## config.mk

```make
export PLATFORM = asap7
export DESIGN_NAME = tap_delay_line
export DESIGN_NICKNAME = d
export VERILOG_FILES = /design/src/rtl/tap_delay_pkg.sv /design/src/rtl/tap_delay_stage.sv /design/src/rtl/tap_delay_line.sv
export SDC_FILE = /design/constraint.sdc
export NUM_CORES = 1
export LEC_CHECK = 0
export BUFFER_PORTS_ARGS = -buffer_cell BUFx2_ASAP7_75t_R
export CAP_MARGIN = 25
export CORE_AREA = 1.2 1.2 8.5 10.1
export CORNER = BC
export CTS_CLUSTER_DIAMETER = 10
export DETAILED_ROUTE_END_ITERATION = 12
export DIE_AREA = 0 0 9.7 11.3
export GPL_TIMING_DRIVEN = 0
export RECOVER_POWER = 50
export SYNTH_ARGS = -nofsm -noshare
export SYNTH_HDL_FRONTEND = slang
export SYNTH_HIERARCHICAL = 1
export SYNTH_MINIMUM_KEEP_SIZE = 0
export SYNTH_SLANG_ARGS = --single-unit
```

## constraint.sdc

```tcl
# times in ps, capacitances in fF
create_clock -name clk -period 220 [get_ports clk]
set_clock_uncertainty 15 [all_clocks]
set_input_delay 22 -clock clk [delete_from_list [all_inputs] [get_ports clk]]
set_output_delay 22 -clock clk [all_outputs]
set_load 2 [all_outputs]
```

## src/rtl/tap_delay_pkg.sv

```systemverilog
// -----------------------------------------------------------------------------
// tap_delay_pkg
// Shared constants and helpers for the tap_delay_line slice.
//   DEPTH_MAX : largest supported number of delay stages
//   clog2()   : ceiling log2, used to size the tap select and fill counter
//   depth_ok(): elaboration-time legality check for the DEPTH parameter
// -----------------------------------------------------------------------------
package tap_delay_pkg;

  localparam int DEPTH_MAX = 64;

  // Number of bits needed to encode values 0..n-1.
  function automatic int clog2(input int n);
    int r;
    r = 0;
    for (int i = 0; i < 31; i++) begin
      if ((1 << i) < n) r = i + 1;
    end
    return r;
  endfunction

  function automatic bit depth_ok(input int depth);
    return (depth >= 1) && (depth <= DEPTH_MAX);
  endfunction

endpackage

```

## src/rtl/tap_delay_stage.sv

```systemverilog
// -----------------------------------------------------------------------------
// tap_delay_stage
// One stage of the tap delay line: a WIDTH-bit data register plus its valid bit.
// Ports:
//   clk       : clock, rising edge
//   rst       : synchronous active-high reset, clears data and valid
//   en        : shift enable; data and valid load only when high
//   clr_valid : clears the valid bit regardless of en (flush); data still
//               shifts when en is high
//   d_in/v_in : data/valid from the previous stage (or the line input)
//   d_out/v_out : registered data/valid of this stage
// -----------------------------------------------------------------------------
module tap_delay_stage
  import tap_delay_pkg::*;
#(
  parameter int WIDTH = 8
) (
  input  logic             clk,
  input  logic             rst,
  input  logic             en,
  input  logic             clr_valid,
  input  logic [WIDTH-1:0] d_in,
  input  logic             v_in,
  output logic [WIDTH-1:0] d_out,
  output logic             v_out
);

  always_ff @(posedge clk) begin
    if (rst) begin
      d_out <= '0;
      v_out <= 1'b0;
    end else begin
      // Flush only kills the qualifier; the sample itself keeps moving.
      if (en) d_out <= d_in;
      if (clr_valid)  v_out <= 1'b0;
      else if (en)    v_out <= v_in;
    end
  end

endmodule

```

## src/rtl/tap_delay_line.sv

```systemverilog
// -----------------------------------------------------------------------------
// tap_delay_line
// Parametrised multi-tap delay line with run-time tap select, stall, flush,
// fill tracking and out-of-range select detection.
// Parameters:
//   WIDTH : data width
//   DEPTH : number of delay stages (1..DEPTH_MAX)
//   SEL_W : derived select / fill counter width, clog2(DEPTH+1)
// Ports:
//   clk, rst   : clock and synchronous active-high reset
//   en         : shift enable (stall when low)
//   flush      : clears all valid bits and the fill counter
//   in_valid,d : input sample and its qualifier
//   sel        : 0 = bypass, k = output of stage k
//   q, q_valid : selected tap data and valid
//   primed     : selected tap holds a sample shifted in since last rst/flush
//   sel_err    : sel > DEPTH
// Build option:
//   TAP_DELAY_LINE_OUT_REG_EN : register q/q_valid/primed/sel_err, adding one
//   clk of latency; the register runs every clock, ignores en and flush, and
//   is cleared by rst.
// -----------------------------------------------------------------------------
module tap_delay_line
  import tap_delay_pkg::*;
#(
  parameter  int WIDTH = 8,
  parameter  int DEPTH = 3,
  localparam int SEL_W = clog2(DEPTH + 1)
) (
  input  logic             clk,
  input  logic             rst,
  input  logic             en,
  input  logic             flush,
  input  logic             in_valid,
  input  logic [WIDTH-1:0] d,
  input  logic [SEL_W-1:0] sel,
  output logic [WIDTH-1:0] q,
  output logic             q_valid,
  output logic             primed,
  output logic             sel_err
);

  if (!depth_ok(DEPTH)) begin : g_bad_depth
    $error("tap_delay_line: DEPTH must be in 1..%0d", DEPTH_MAX);
  end

  // Fill counter saturates at DEPTH so it never wraps in a long stream.
  function automatic logic [SEL_W-1:0] fill_sat_inc(input logic [SEL_W-1:0] c);
    return (c >= SEL_W'(DEPTH)) ? c : c + SEL_W'(1);
  endfunction

  // Index 0 is the line input, so a tap select maps directly onto the array.
  logic [WIDTH-1:0] s_p0 [0:DEPTH];
  logic             vld_p0 [0:DEPTH];
  logic [SEL_W-1:0] fill_cnt;

  assign s_p0[0]   = d;
  assign vld_p0[0] = in_valid;

  for (genvar k = 1; k <= DEPTH; k++) begin : g_stage
    tap_delay_stage #(.WIDTH(WIDTH)) u_stage (
      .clk       (clk),
      .rst       (rst),
      .en        (en),
      .clr_valid (flush),
      .d_in      (s_p0[k-1]),
      .v_in      (vld_p0[k-1]),
      .d_out     (s_p0[k]),
      .v_out     (vld_p0[k])
    );
  end

  always_ff @(posedge clk) begin
    if (rst)        fill_cnt <= '0;
    else if (flush) fill_cnt <= '0;
    else if (en)    fill_cnt <= fill_sat_inc(fill_cnt);
  end

  // ---- tap select mux (combinational) ----
  logic [WIDTH-1:0] q_p0;
  logic             qvld_p0;
  logic             primed_p0;
  logic             err_p0;

  always_comb begin
    q_p0      = '0;
    qvld_p0   = 1'b0;
    primed_p0 = 1'b0;
    err_p0    = 1'b0;
    if (sel == '0) begin
      q_p0      = d;
      qvld_p0   = in_valid;
      primed_p0 = 1'b1;
    end else if (sel > SEL_W'(DEPTH)) begin
      err_p0    = 1'b1;
    end else begin
      q_p0      = s_p0[sel];
      qvld_p0   = vld_p0[sel];
      primed_p0 = (fill_cnt >= sel);
    end
  end

`ifdef TAP_DELAY_LINE_OUT_REG_EN
  // ---- output register stage ----
  logic [WIDTH-1:0] q_p1;
  logic             qvld_p1;
  logic             primed_p1;
  logic             err_p1;

  always_ff @(posedge clk) begin
    if (rst) begin
      q_p1      <= '0;
      qvld_p1   <= 1'b0;
      primed_p1 <= 1'b0;
      err_p1    <= 1'b0;
    end else begin
      q_p1      <= q_p0;
      qvld_p1   <= qvld_p0;
      primed_p1 <= primed_p0;
      err_p1    <= err_p0;
    end
  end

  assign q       = q_p1;
  assign q_valid = qvld_p1;
  assign primed  = primed_p1;
  assign sel_err = err_p1;
`else
  assign q       = q_p0;
  assign q_valid = qvld_p0;
  assign primed  = primed_p0;
  assign sel_err = err_p0;
`endif

endmodule

```

* Yosys cells after proc, flatten, opt, wreduce, memory -nomap -nowiden
Index checks and enable logic that the tools add are counted.
** Storage, ports and cells
- Register bits :: 29
- Bits in latches :: 0
- Bits in writable memories :: 0
- Memory bits (read-only) :: 0
- Bits of input ports :: 15
- Output and inout bits :: 11
- Logic and storage cells :: 25
- Memories kept :: 0
** Cells by class
- Add/subtract/negate cells :: 1
- Multipliers :: 0
- Div/mod/pow operators :: 0
- Order comparisons :: 3
- Equal/unequal tests :: 0
- Shift-type cells :: 0
- Multiplexer cells :: 9
- Bitwise logic cells :: 2
- Reduce and logical (&&, ||, !) cells :: 3
** Operators with widths (count)
- two-way mux 8 bit :: 3
- binary-select mux 8 bit (select 2 bit) :: 1
- two-way mux 1 bit :: 4
- greater-or-equal comparator 3 bit (second input constant) :: 1
- NOT 2 -> 3 bit :: 1
- adder 2 x 1 -> 2 bit (second input constant) :: 1
- binary-select mux 1 bit (select 2 bit) :: 1
- greater-or-equal comparator 2 bit :: 1
- greater-or-equal comparator 2 bit (second input constant) :: 1
- zero test 2 bit :: 1
- AND reduction 2 bit :: 1
- OR reduction 2 bit :: 1
- NOT 1 bit :: 1

* Longest topological paths before layout
Gate-level depths: netlist of the first run.
- Word-level depth :: 5
- Mapped depth :: 5
- Depth with buffers taken out :: 4

* Modules after synthesis
Netlist of the first run, hierarchy kept.
** Modules (own cells, without submodules)
- tap_delay_stage :: times used 3, cells an instance 48, area each 6.474 µm², seq. area each 2.624 µm²
- tap_delay_line :: times used 1, cells an instance 83, area each 8.238 µm², seq. area each 0.583 µm²

* Worst setup path after synthesis of the first run
OpenSTA, ideal clock, no wires.
- Kind :: register -> output
- Start point :: register g_stage[2].u_stage.v_out
- End point :: output port q_valid
- Arrival :: 93.2 ps
- Data required time :: 183.0 ps
- Slack :: 89.8 ps
- Stages on the path, launching flop included :: 5
- Cell sequence :: DFFHQNx1 INVx1 NAND2x1 OA211x2 NOR2x2
** On the way
- Cells in the longest elaborated chain, start to end :: 4
** RTL lines
- start, declared :: RTL line tap_delay_stage.sv:25 : output logic v_out
- start signal, assigned :: RTL line tap_delay_stage.sv:36 : else if (en) v_out <= v_in;
- binary-select mux 1 bit (select 2 bit) :: RTL line tap_delay_line.sv:98 : qvld_p0 = vld_p0[sel];
- two-way mux 1 bit (implied by the code) (2 in series) :: RTL line tap_delay_line.sv:98
- two-way mux 1 bit :: RTL line tap_delay_line.sv:90 : if (sel == '0) begin
- end, declared :: RTL line tap_delay_line.sv:38 : output logic q_valid,
Every way passes these cells. The select of a mux whose other input is x is not followed.

* Worst setup path in the final report of the first run
Same ends and word-level chain as after synthesis.

==> qor.csv, run 1 <==
metric,value,unit
timing.critical_path.max_delay_family,flip-flops,
yosys-top-cells-count,"48 x INVx1_ASAP7_75t_R, 42 x NAND2x1_ASAP7_75t_R, 29 x DFFHQNx1_ASAP7_75t_R",
timing.critical_path.from_type,flop,
timing.critical_path.required,183,ps
core_area,62.52,um2
chipWidth,9.700,um
report.power.total,0.4756,mW
hold_path.class,input port to flop,
cp.buffers_inverters,2,
final_nets,295,
grt_usage,5.522,%
ctsRootBufferMaster,BUFx2_ASAP7_75t_R,
hpwl,355.4,um
final_global_route_overflow_total,0,
setup.worst_path.class,flop to output pin,
worst_slew_margin_rel,86.24,%
floorplan.io_pins,26,
worstPathCellList,INVx1 -> NAND2x1 -> OA211x2 -> NOR2x2 -> BUFx2,
placementRows,32,
io_buffers,23,
clk_latency,37,ps
htree_num_levels,2,
timing.final.crit_share,85.63,%
setup-violations-final,0,
dr_total_vias,1806,
syn-instance-count,227,
critical_path.endpoint_type,output pin,
floorplan.die_area,109.6,um2
syn2layout_area_growth,21.61,%
cellPowerDensity,14140,nW/um2
final_max_slew_viol_count,0,
rsz0062_at_grt,no,
tritoncts,done,
tightestPinTransition,44.03,ps
remaining_drc_errors,0,
post_cts_setup_driven_buffer_insertion_count,0,
postRouteWirelength,457,um
wl_m4,20,um
synth_top_area_share,30.57,%
cts.repair.resized,0,
netlist-cell-type-count,20,
hold_start,en,
floorplan.initialDensity,44.24,%
fillerInstances,365,
min_delay_worst_endpoint,fill_cnt[1],
routed_via_density,5.235,
clock-sinks,29,
timing.rr.end,fill_cnt[0],
worst_r2r_path_depth,4,
synthArstFlopShare,0,%
largest_net_degree_at_the_start_of_global_routing,11,
diodes,0,
synthesis.yosys.warnings,35,
grt_first_pass_wirelength,791,um
first_pass_iters,3,
syn-num-nets,242,
totalNegativeSetupSlack,0,ps
detailroute.wirelength.m3,206,um
die_h,11.30,um
critical_path_arrival,151,ps
grt_pass1_vias,1757,
crit_slowest_cell,DFFHQNx1_ASAP7_75t_R,
critPathMaxStageDelay,40,ps
finalWorstPathRequiredPeriod,188.4,ps
clk_pin_slew_worst_paths,22,ps
hold_viol_final,0,
drt-wirelength-per-cell,1.325,um
max_cap_violations,0,
timing.hold.worst_path_depth,4,
path_max_fanout,2,
r2r_setup_slack,106,ps
m2Wirelength,210,um
synth.yosys.seq_area_share,30.57,%
fraction_of_final_layout_cells_sized_beyond_drive_strength_1,46.62,%
power.static_leakage,22.88,nW
outcome,"complete, no violations",
reg2reg_from,fill_cnt[0],
synth.top_cells.by_area,"DFFHQNx1_ASAP7_75t_R 31%, NAND2x1_ASAP7_75t_R 13%, AOI21x1_ASAP7_75t_R 10%",
peakVddDrop,2642,uV
fmax,5308,MHz
gp_congestion,0.5139,
drt_iter0_markers,16,
clk_path_buf_depth,2,
number_of_register_bits_inferred_by_synthesis,29,
synth_cell_area,27.66,um2
post-synth-top-area-cell,DFFHQNx1_ASAP7_75t_R,
antenna_left,0,
synth-main-ff-cell,DFFHQNx1_ASAP7_75t_R,
number_of_cts_inserted_buffers,5,
synth_area_per_cell,0.1218,um2
most_numerous_cell_in_the_yosys_netlist,INVx1_ASAP7_75t_R,
-- cell usage in the layout, fill, tap and decap left out --
master and count:
NAND2x1_ASAP7_75t_R 42, OA21x2_ASAP7_75t_R 1, AOI21x1_ASAP7_75t_R 24, AND3x1_ASAP7_75t_R 1
OR2x2_ASAP7_75t_R 4, INVx2_ASAP7_75t_R 1, NAND2x2_ASAP7_75t_R 3, BUFx4f_ASAP7_75t_R 2
AOI211x1_ASAP7_75t_R 4, NOR2x1_ASAP7_75t_R 1, AND2x2_ASAP7_75t_R 1, DFFHQNx1_ASAP7_75t_R 29
INVx1_ASAP7_75t_R 48, OR2x4_ASAP7_75t_R 24, TIELOx1_ASAP7_75t_R 1, NOR2x2_ASAP7_75t_R 9
BUFx12f_ASAP7_75t_R 5, MAJx2_ASAP7_75t_R 1, BUFx6f_ASAP7_75t_R 3, BUFx12_ASAP7_75t_R 1
BUFx2_ASAP7_75t_R 58, OA211x2_ASAP7_75t_R 18
-- metrics by stage --
stage	area (um2)	util, %	hold WS, ps	std cells	setup WS [ps]
final	33.64	53.80	5.068	345	31.61
after global routing	33.64	53.80	4.259	345	24.30
after CTS	33.64	53.80	0.2228	344	29.81
after detailed placement	31.20	49.91	19.68	314	70.35
after global placement	31.20	49.91	19.49	314	70.54
after floorplan	27.66	-	2.265	227	89.76
-- power breakdown --
group          leakage [nW]  switching [mW]  internal [mW]  total, mW
registers              4.75         0.00359          0.205      0.209
clock network         0.620          0.0745         0.0828      0.157
logic                  17.5          0.0552         0.0544      0.110
total                  22.9           0.133          0.342      0.476
-- worst min-delay path, delay by kind of cell --
kind | cells | cell delay, ps
buf+inv | 2 | 26
compound gates | 1 | 16
simple gates | 1 | 6
-- logic make-up after synthesis --
family,after synthesis,synth area share [%]
simple gates,85,31.95
other cells,1,0.1581
compound gates,47,20.61
fa+ha+maj,1,0.4744
buf+inv,64,16.24
flops,29,30.57
-- per-layer routing --
metal	up-vias	GRT usage (%)	share of wire [%]
M1	791	-	-
M2	943	12.17	46
M3	51	10.68	45
M4	21	2.062	4.4
M5	0	1.981	4.2
M6	0	0	0
M7	-	0	0
-- cell type report --
| cell class | count | area, um2 | share of cell area (%) |
|---|---|---|---|
| multi-input cells | 133 | 14.67 | 43.61 |
| flip-flops and latches | 29 | 8.456 | 25.14 |
| repair buffers | 46 | 3.353 | 9.970 |
| plain buffers | 15 | 2.260 | 6.719 |
| inverters | 49 | 2.158 | 6.415 |
| well taps | 64 | 1.866 | 5.548 |
| clock buffers | 8 | 0.8311 | 2.471 |
| tie cells | 1 | 0.04374 | 0.1300 |
-- how the worst max path moves through the flow --
stage,from,to,cells after the start
2_1_floorplan,g_stage[2].u_stage/v_out,q_valid,4
3_3_place_gp,sel[0],primed,6
3_5_place_dp,sel[0],primed,6
4_1_cts,g_stage[2].u_stage/v_out,q_valid,5
5_1_grt,g_stage[2].u_stage/v_out,q_valid,5
6_report,g_stage[2].u_stage/v_out,q_valid,5
-- registers in the layout, summed over array words and instances (netlist names) --
name,cells
g_stage.u_stage/d_out,24
g_stage.u_stage/v_out,3
fill_cnt,2
-- what timing repair did --
item | in CTS | in global routing
setup endpoints to repair | 0 | 0
hold buffers | 22 | 1
endpoints found under the hold margin | 13 | 1
No activity file was read; power rests on OpenSTA's default activity.
==> inputs of run 2 (changes only) <==
CELL_PAD_IN_SITES_DETAIL_PLACEMENT = 0   (was not set)
CELL_PAD_IN_SITES_GLOBAL_PLACEMENT = 2   (was not set)
CORE_AREA = 1.2 1.2 8.9 10.7   (was 1.2 1.2 8.5 10.1)
DIE_AREA = 0 0 10.1 11.9   (was 0 0 9.7 11.3)
PLACE_DENSITY_LB_ADDON = 0.1   (was not set)
==> run 2 against run 1 <==
Compared with the run above:
- setup slack got worse by 0.65 ps
- power is 6.9% lower
- critical path type unchanged
- hold slack got worse by 1.3 ps
==> qor.csv, run 2 (synthesized netlist as in run 1, its figures left out) <==
metric,value,unit,change
outcome,"complete, no violations",,
timing.critical_path.from_type,flop,,
postRouteWirelength,477,um,+4.4%
setup-violations-final,0,,unchanged
grt_pass1_vias,1708,,-2.8%
tritoncts,done,,
routed_via_density,5.132,,-2.0%
critical_path.endpoint_type,output pin,,
cts.repair.resized,0,,unchanged
timing.critical_path.required,183,ps,about the same
diodes,0,,unchanged
chipWidth,10.10,um,+4.1%
final_core_utilization,47.89,%,-5.9 points
post-route-worst-setup-slack,30.96,ps,-0.6511 ps
floorplan.die_area,120.2,um2,+9.7%
drt_iter0_markers,19,,+3
clk_latency,37,ps,about the same
antenna_left,0,,unchanged
core_area,69.90,um2,+12%
fraction_of_final_layout_cells_sized_beyond_drive_strength_1,46.43,%,-0.19 points
hold_path.class,input port to flop,,
placed_area,31.32,um2,+0.37%
grt_first_pass_wirelength,798,um,+0.88%
timing.hold.ws,3.738,ps,-1.330 ps
seq_power_share,47.1,%,+3.2 points
floorplan.io_pins,26,,unchanged
largest_register,g_stage.u_stage/d_out,,
net-switching-power,0.1341,mW,+0.62%
number_of_cts_inserted_buffers,5,,unchanged
worst_slew_margin_rel,86.96,%,+0.72 points
final_global_route_overflow_total,0,,unchanged
cellPowerDensity,13230,nW/um2,-6.5%
largest_net_degree_at_the_start_of_global_routing,11,,unchanged
hpwl,378.2,um,+6.4%
path_max_fanout,2,,unchanged
final_nets,294,,-0.34%
layout.cells.most_common,BUFx2_ASAP7_75t_R,,
placementRows,34,,+6.3%
setup.worst_path.class,flop to output pin,,
fmax,5290,MHz,-0.34%
timing.final.crit_share,85.93,%,+0.30 points
finished_cell_area,33.48,um2,-0.48%
clock-sinks,29,,unchanged
r2r_setup_slack,107,ps,about the same
largest_register_ffs,24,,unchanged
clk_path_buf_depth,2,,unchanged
remaining_drc_errors,0,,unchanged
final_max_slew_viol_count,0,,unchanged
die_h,11.90,um,+5.3%
totalNegativeSetupSlack,0,ps,unchanged
htree_num_levels,2,,unchanged
floorplan.initialDensity,39.57,%,-4.7 points
intPower,0.3086,mW,-9.8%
drt-wirelength-per-cell,1.371,um,+3.5%
clockPowerShare,28.2,%,-4.9 points
most-common-layout-cells,"58 x BUFx2_ASAP7_75t_R, 48 x INVx1_ASAP7_75t_R, 42 x NAND2x1_ASAP7_75t_R, 29 x DFFHQNx1_ASAP7_75t_R",,
tightestPinTransition,41.74,ps,-2.291 ps
finalWorstPathRequiredPeriod,189.0,ps,+0.6511 ps
peakVddDrop,2781,uV,+5.3%
reg.largest.list,"g_stage.u_stage/d_out (24), g_stage.u_stage/v_out (3), fill_cnt (2)",,
ctsRootBufferMaster,BUFx2_ASAP7_75t_R,,
rsz0062_at_grt,no,,
critical_path_arrival,152,ps,about the same
dr_total_vias,1786,,-1.1%
syn2layout_area_growth,21.03,%,
first_pass_iters,2,,-1
netSwitchingFraction,30.29,%,+2.3 points
power.combinational.fraction,24.7,%,+1.6 points
power.static_leakage,22.63,nW,-1.1%
gp_congestion,0.5253,,+2.2%
place_ws,70.48,ps,+0.1235 ps
max_cap_violations,0,,unchanged
hold_viol_final,0,,unchanged
grt_usage,5.268,%,-0.25 points
io_buffers,23,,unchanged
clk_pin_slew_worst_paths,22,ps,about the same
## run 2: layer usage
| metal | up-vias | global-route usage, % | part of all wire [%] | wire [um] |
|---|---|---|---|---|
| M1 | 789 | - | - | - |
| M4 | 17 | 1.884 | 5.0 | 24 |
| M7 | - | 0 | 0 | 0 |
| M3 | 52 | 9.349 | 43 | 203 |
| M5 | 0 | 1.518 | 2.9 | 14 |
| M6 | 0 | 0 | 0 | 0 |
| M2 | 928 | 13.04 | 49 | 234 |
## run 2: critical path: stages (launching register included)
cell,delay (ps)
DFFHQNx1_ASAP7_75t_R,40
INVx1_ASAP7_75t_R,17
NAND2x1_ASAP7_75t_R,7
OA211x2_ASAP7_75t_R,28
NOR2x2_ASAP7_75t_R,8
BUFx2_ASAP7_75t_R,15
## run 2: power by group through the flow
stage          logic, mW  clock network [mW]  registers, mW
3_5_place_dp       0.103                   0          0.216
2_1_floorplan     0.0817                   0          0.216
5_1_grt            0.115               0.134          0.209
4_1_cts            0.111               0.127          0.209
3_3_place_gp       0.103                   0          0.216
6_report           0.109               0.125          0.209
## run 2: path summary, 6_finish.rpt
| kind | depth (start not counted) | startpoint | end |
|---|---|---|---|
| setup / recovery | 5 | g_stage[2].u_stage/v_out | q_valid |
| hold / removal | 4 | en | fill_cnt[1] |
| setup reg to reg | 4 | fill_cnt[0] | fill_cnt[0] |
| hold reg to reg | 3 | g_stage[2].u_stage/d_out[1] | g_stage[3].u_stage/d_out[1] |
## run 2: what timing repair did
| item | 4_1_cts | 5_1_grt |
|---|---|---|
| setup buffers | 0 | 0 |
| hold buffers | 22 | 0 |
| endpoints found under the hold margin | 13 | 0 |
## run 2: stage by stage
step | instances | power (mW)
CTS | 348 | 0.4465
floorplan | 227 | 0.2979
global placement | 318 | 0.3191
global route | 348 | 0.4578
finish | 348 | 0.4428
detailed placement | 318 | 0.3191
## run 2: cell type report
class | instances | area, um2
Tie cell | 1 | 0.04374
Buffer | 15 | 2.260
Sequential cell | 29 | 8.456
Multi-Input combinational cell | 133 | 14.67
Tap cell | 68 | 1.983
Clock buffer | 7 | 0.5540
Timing Repair Buffer | 45 | 3.281
Inverter | 49 | 2.158
Clock inverter | 1 | 0.07290
Fill cell | 379 | 36.42
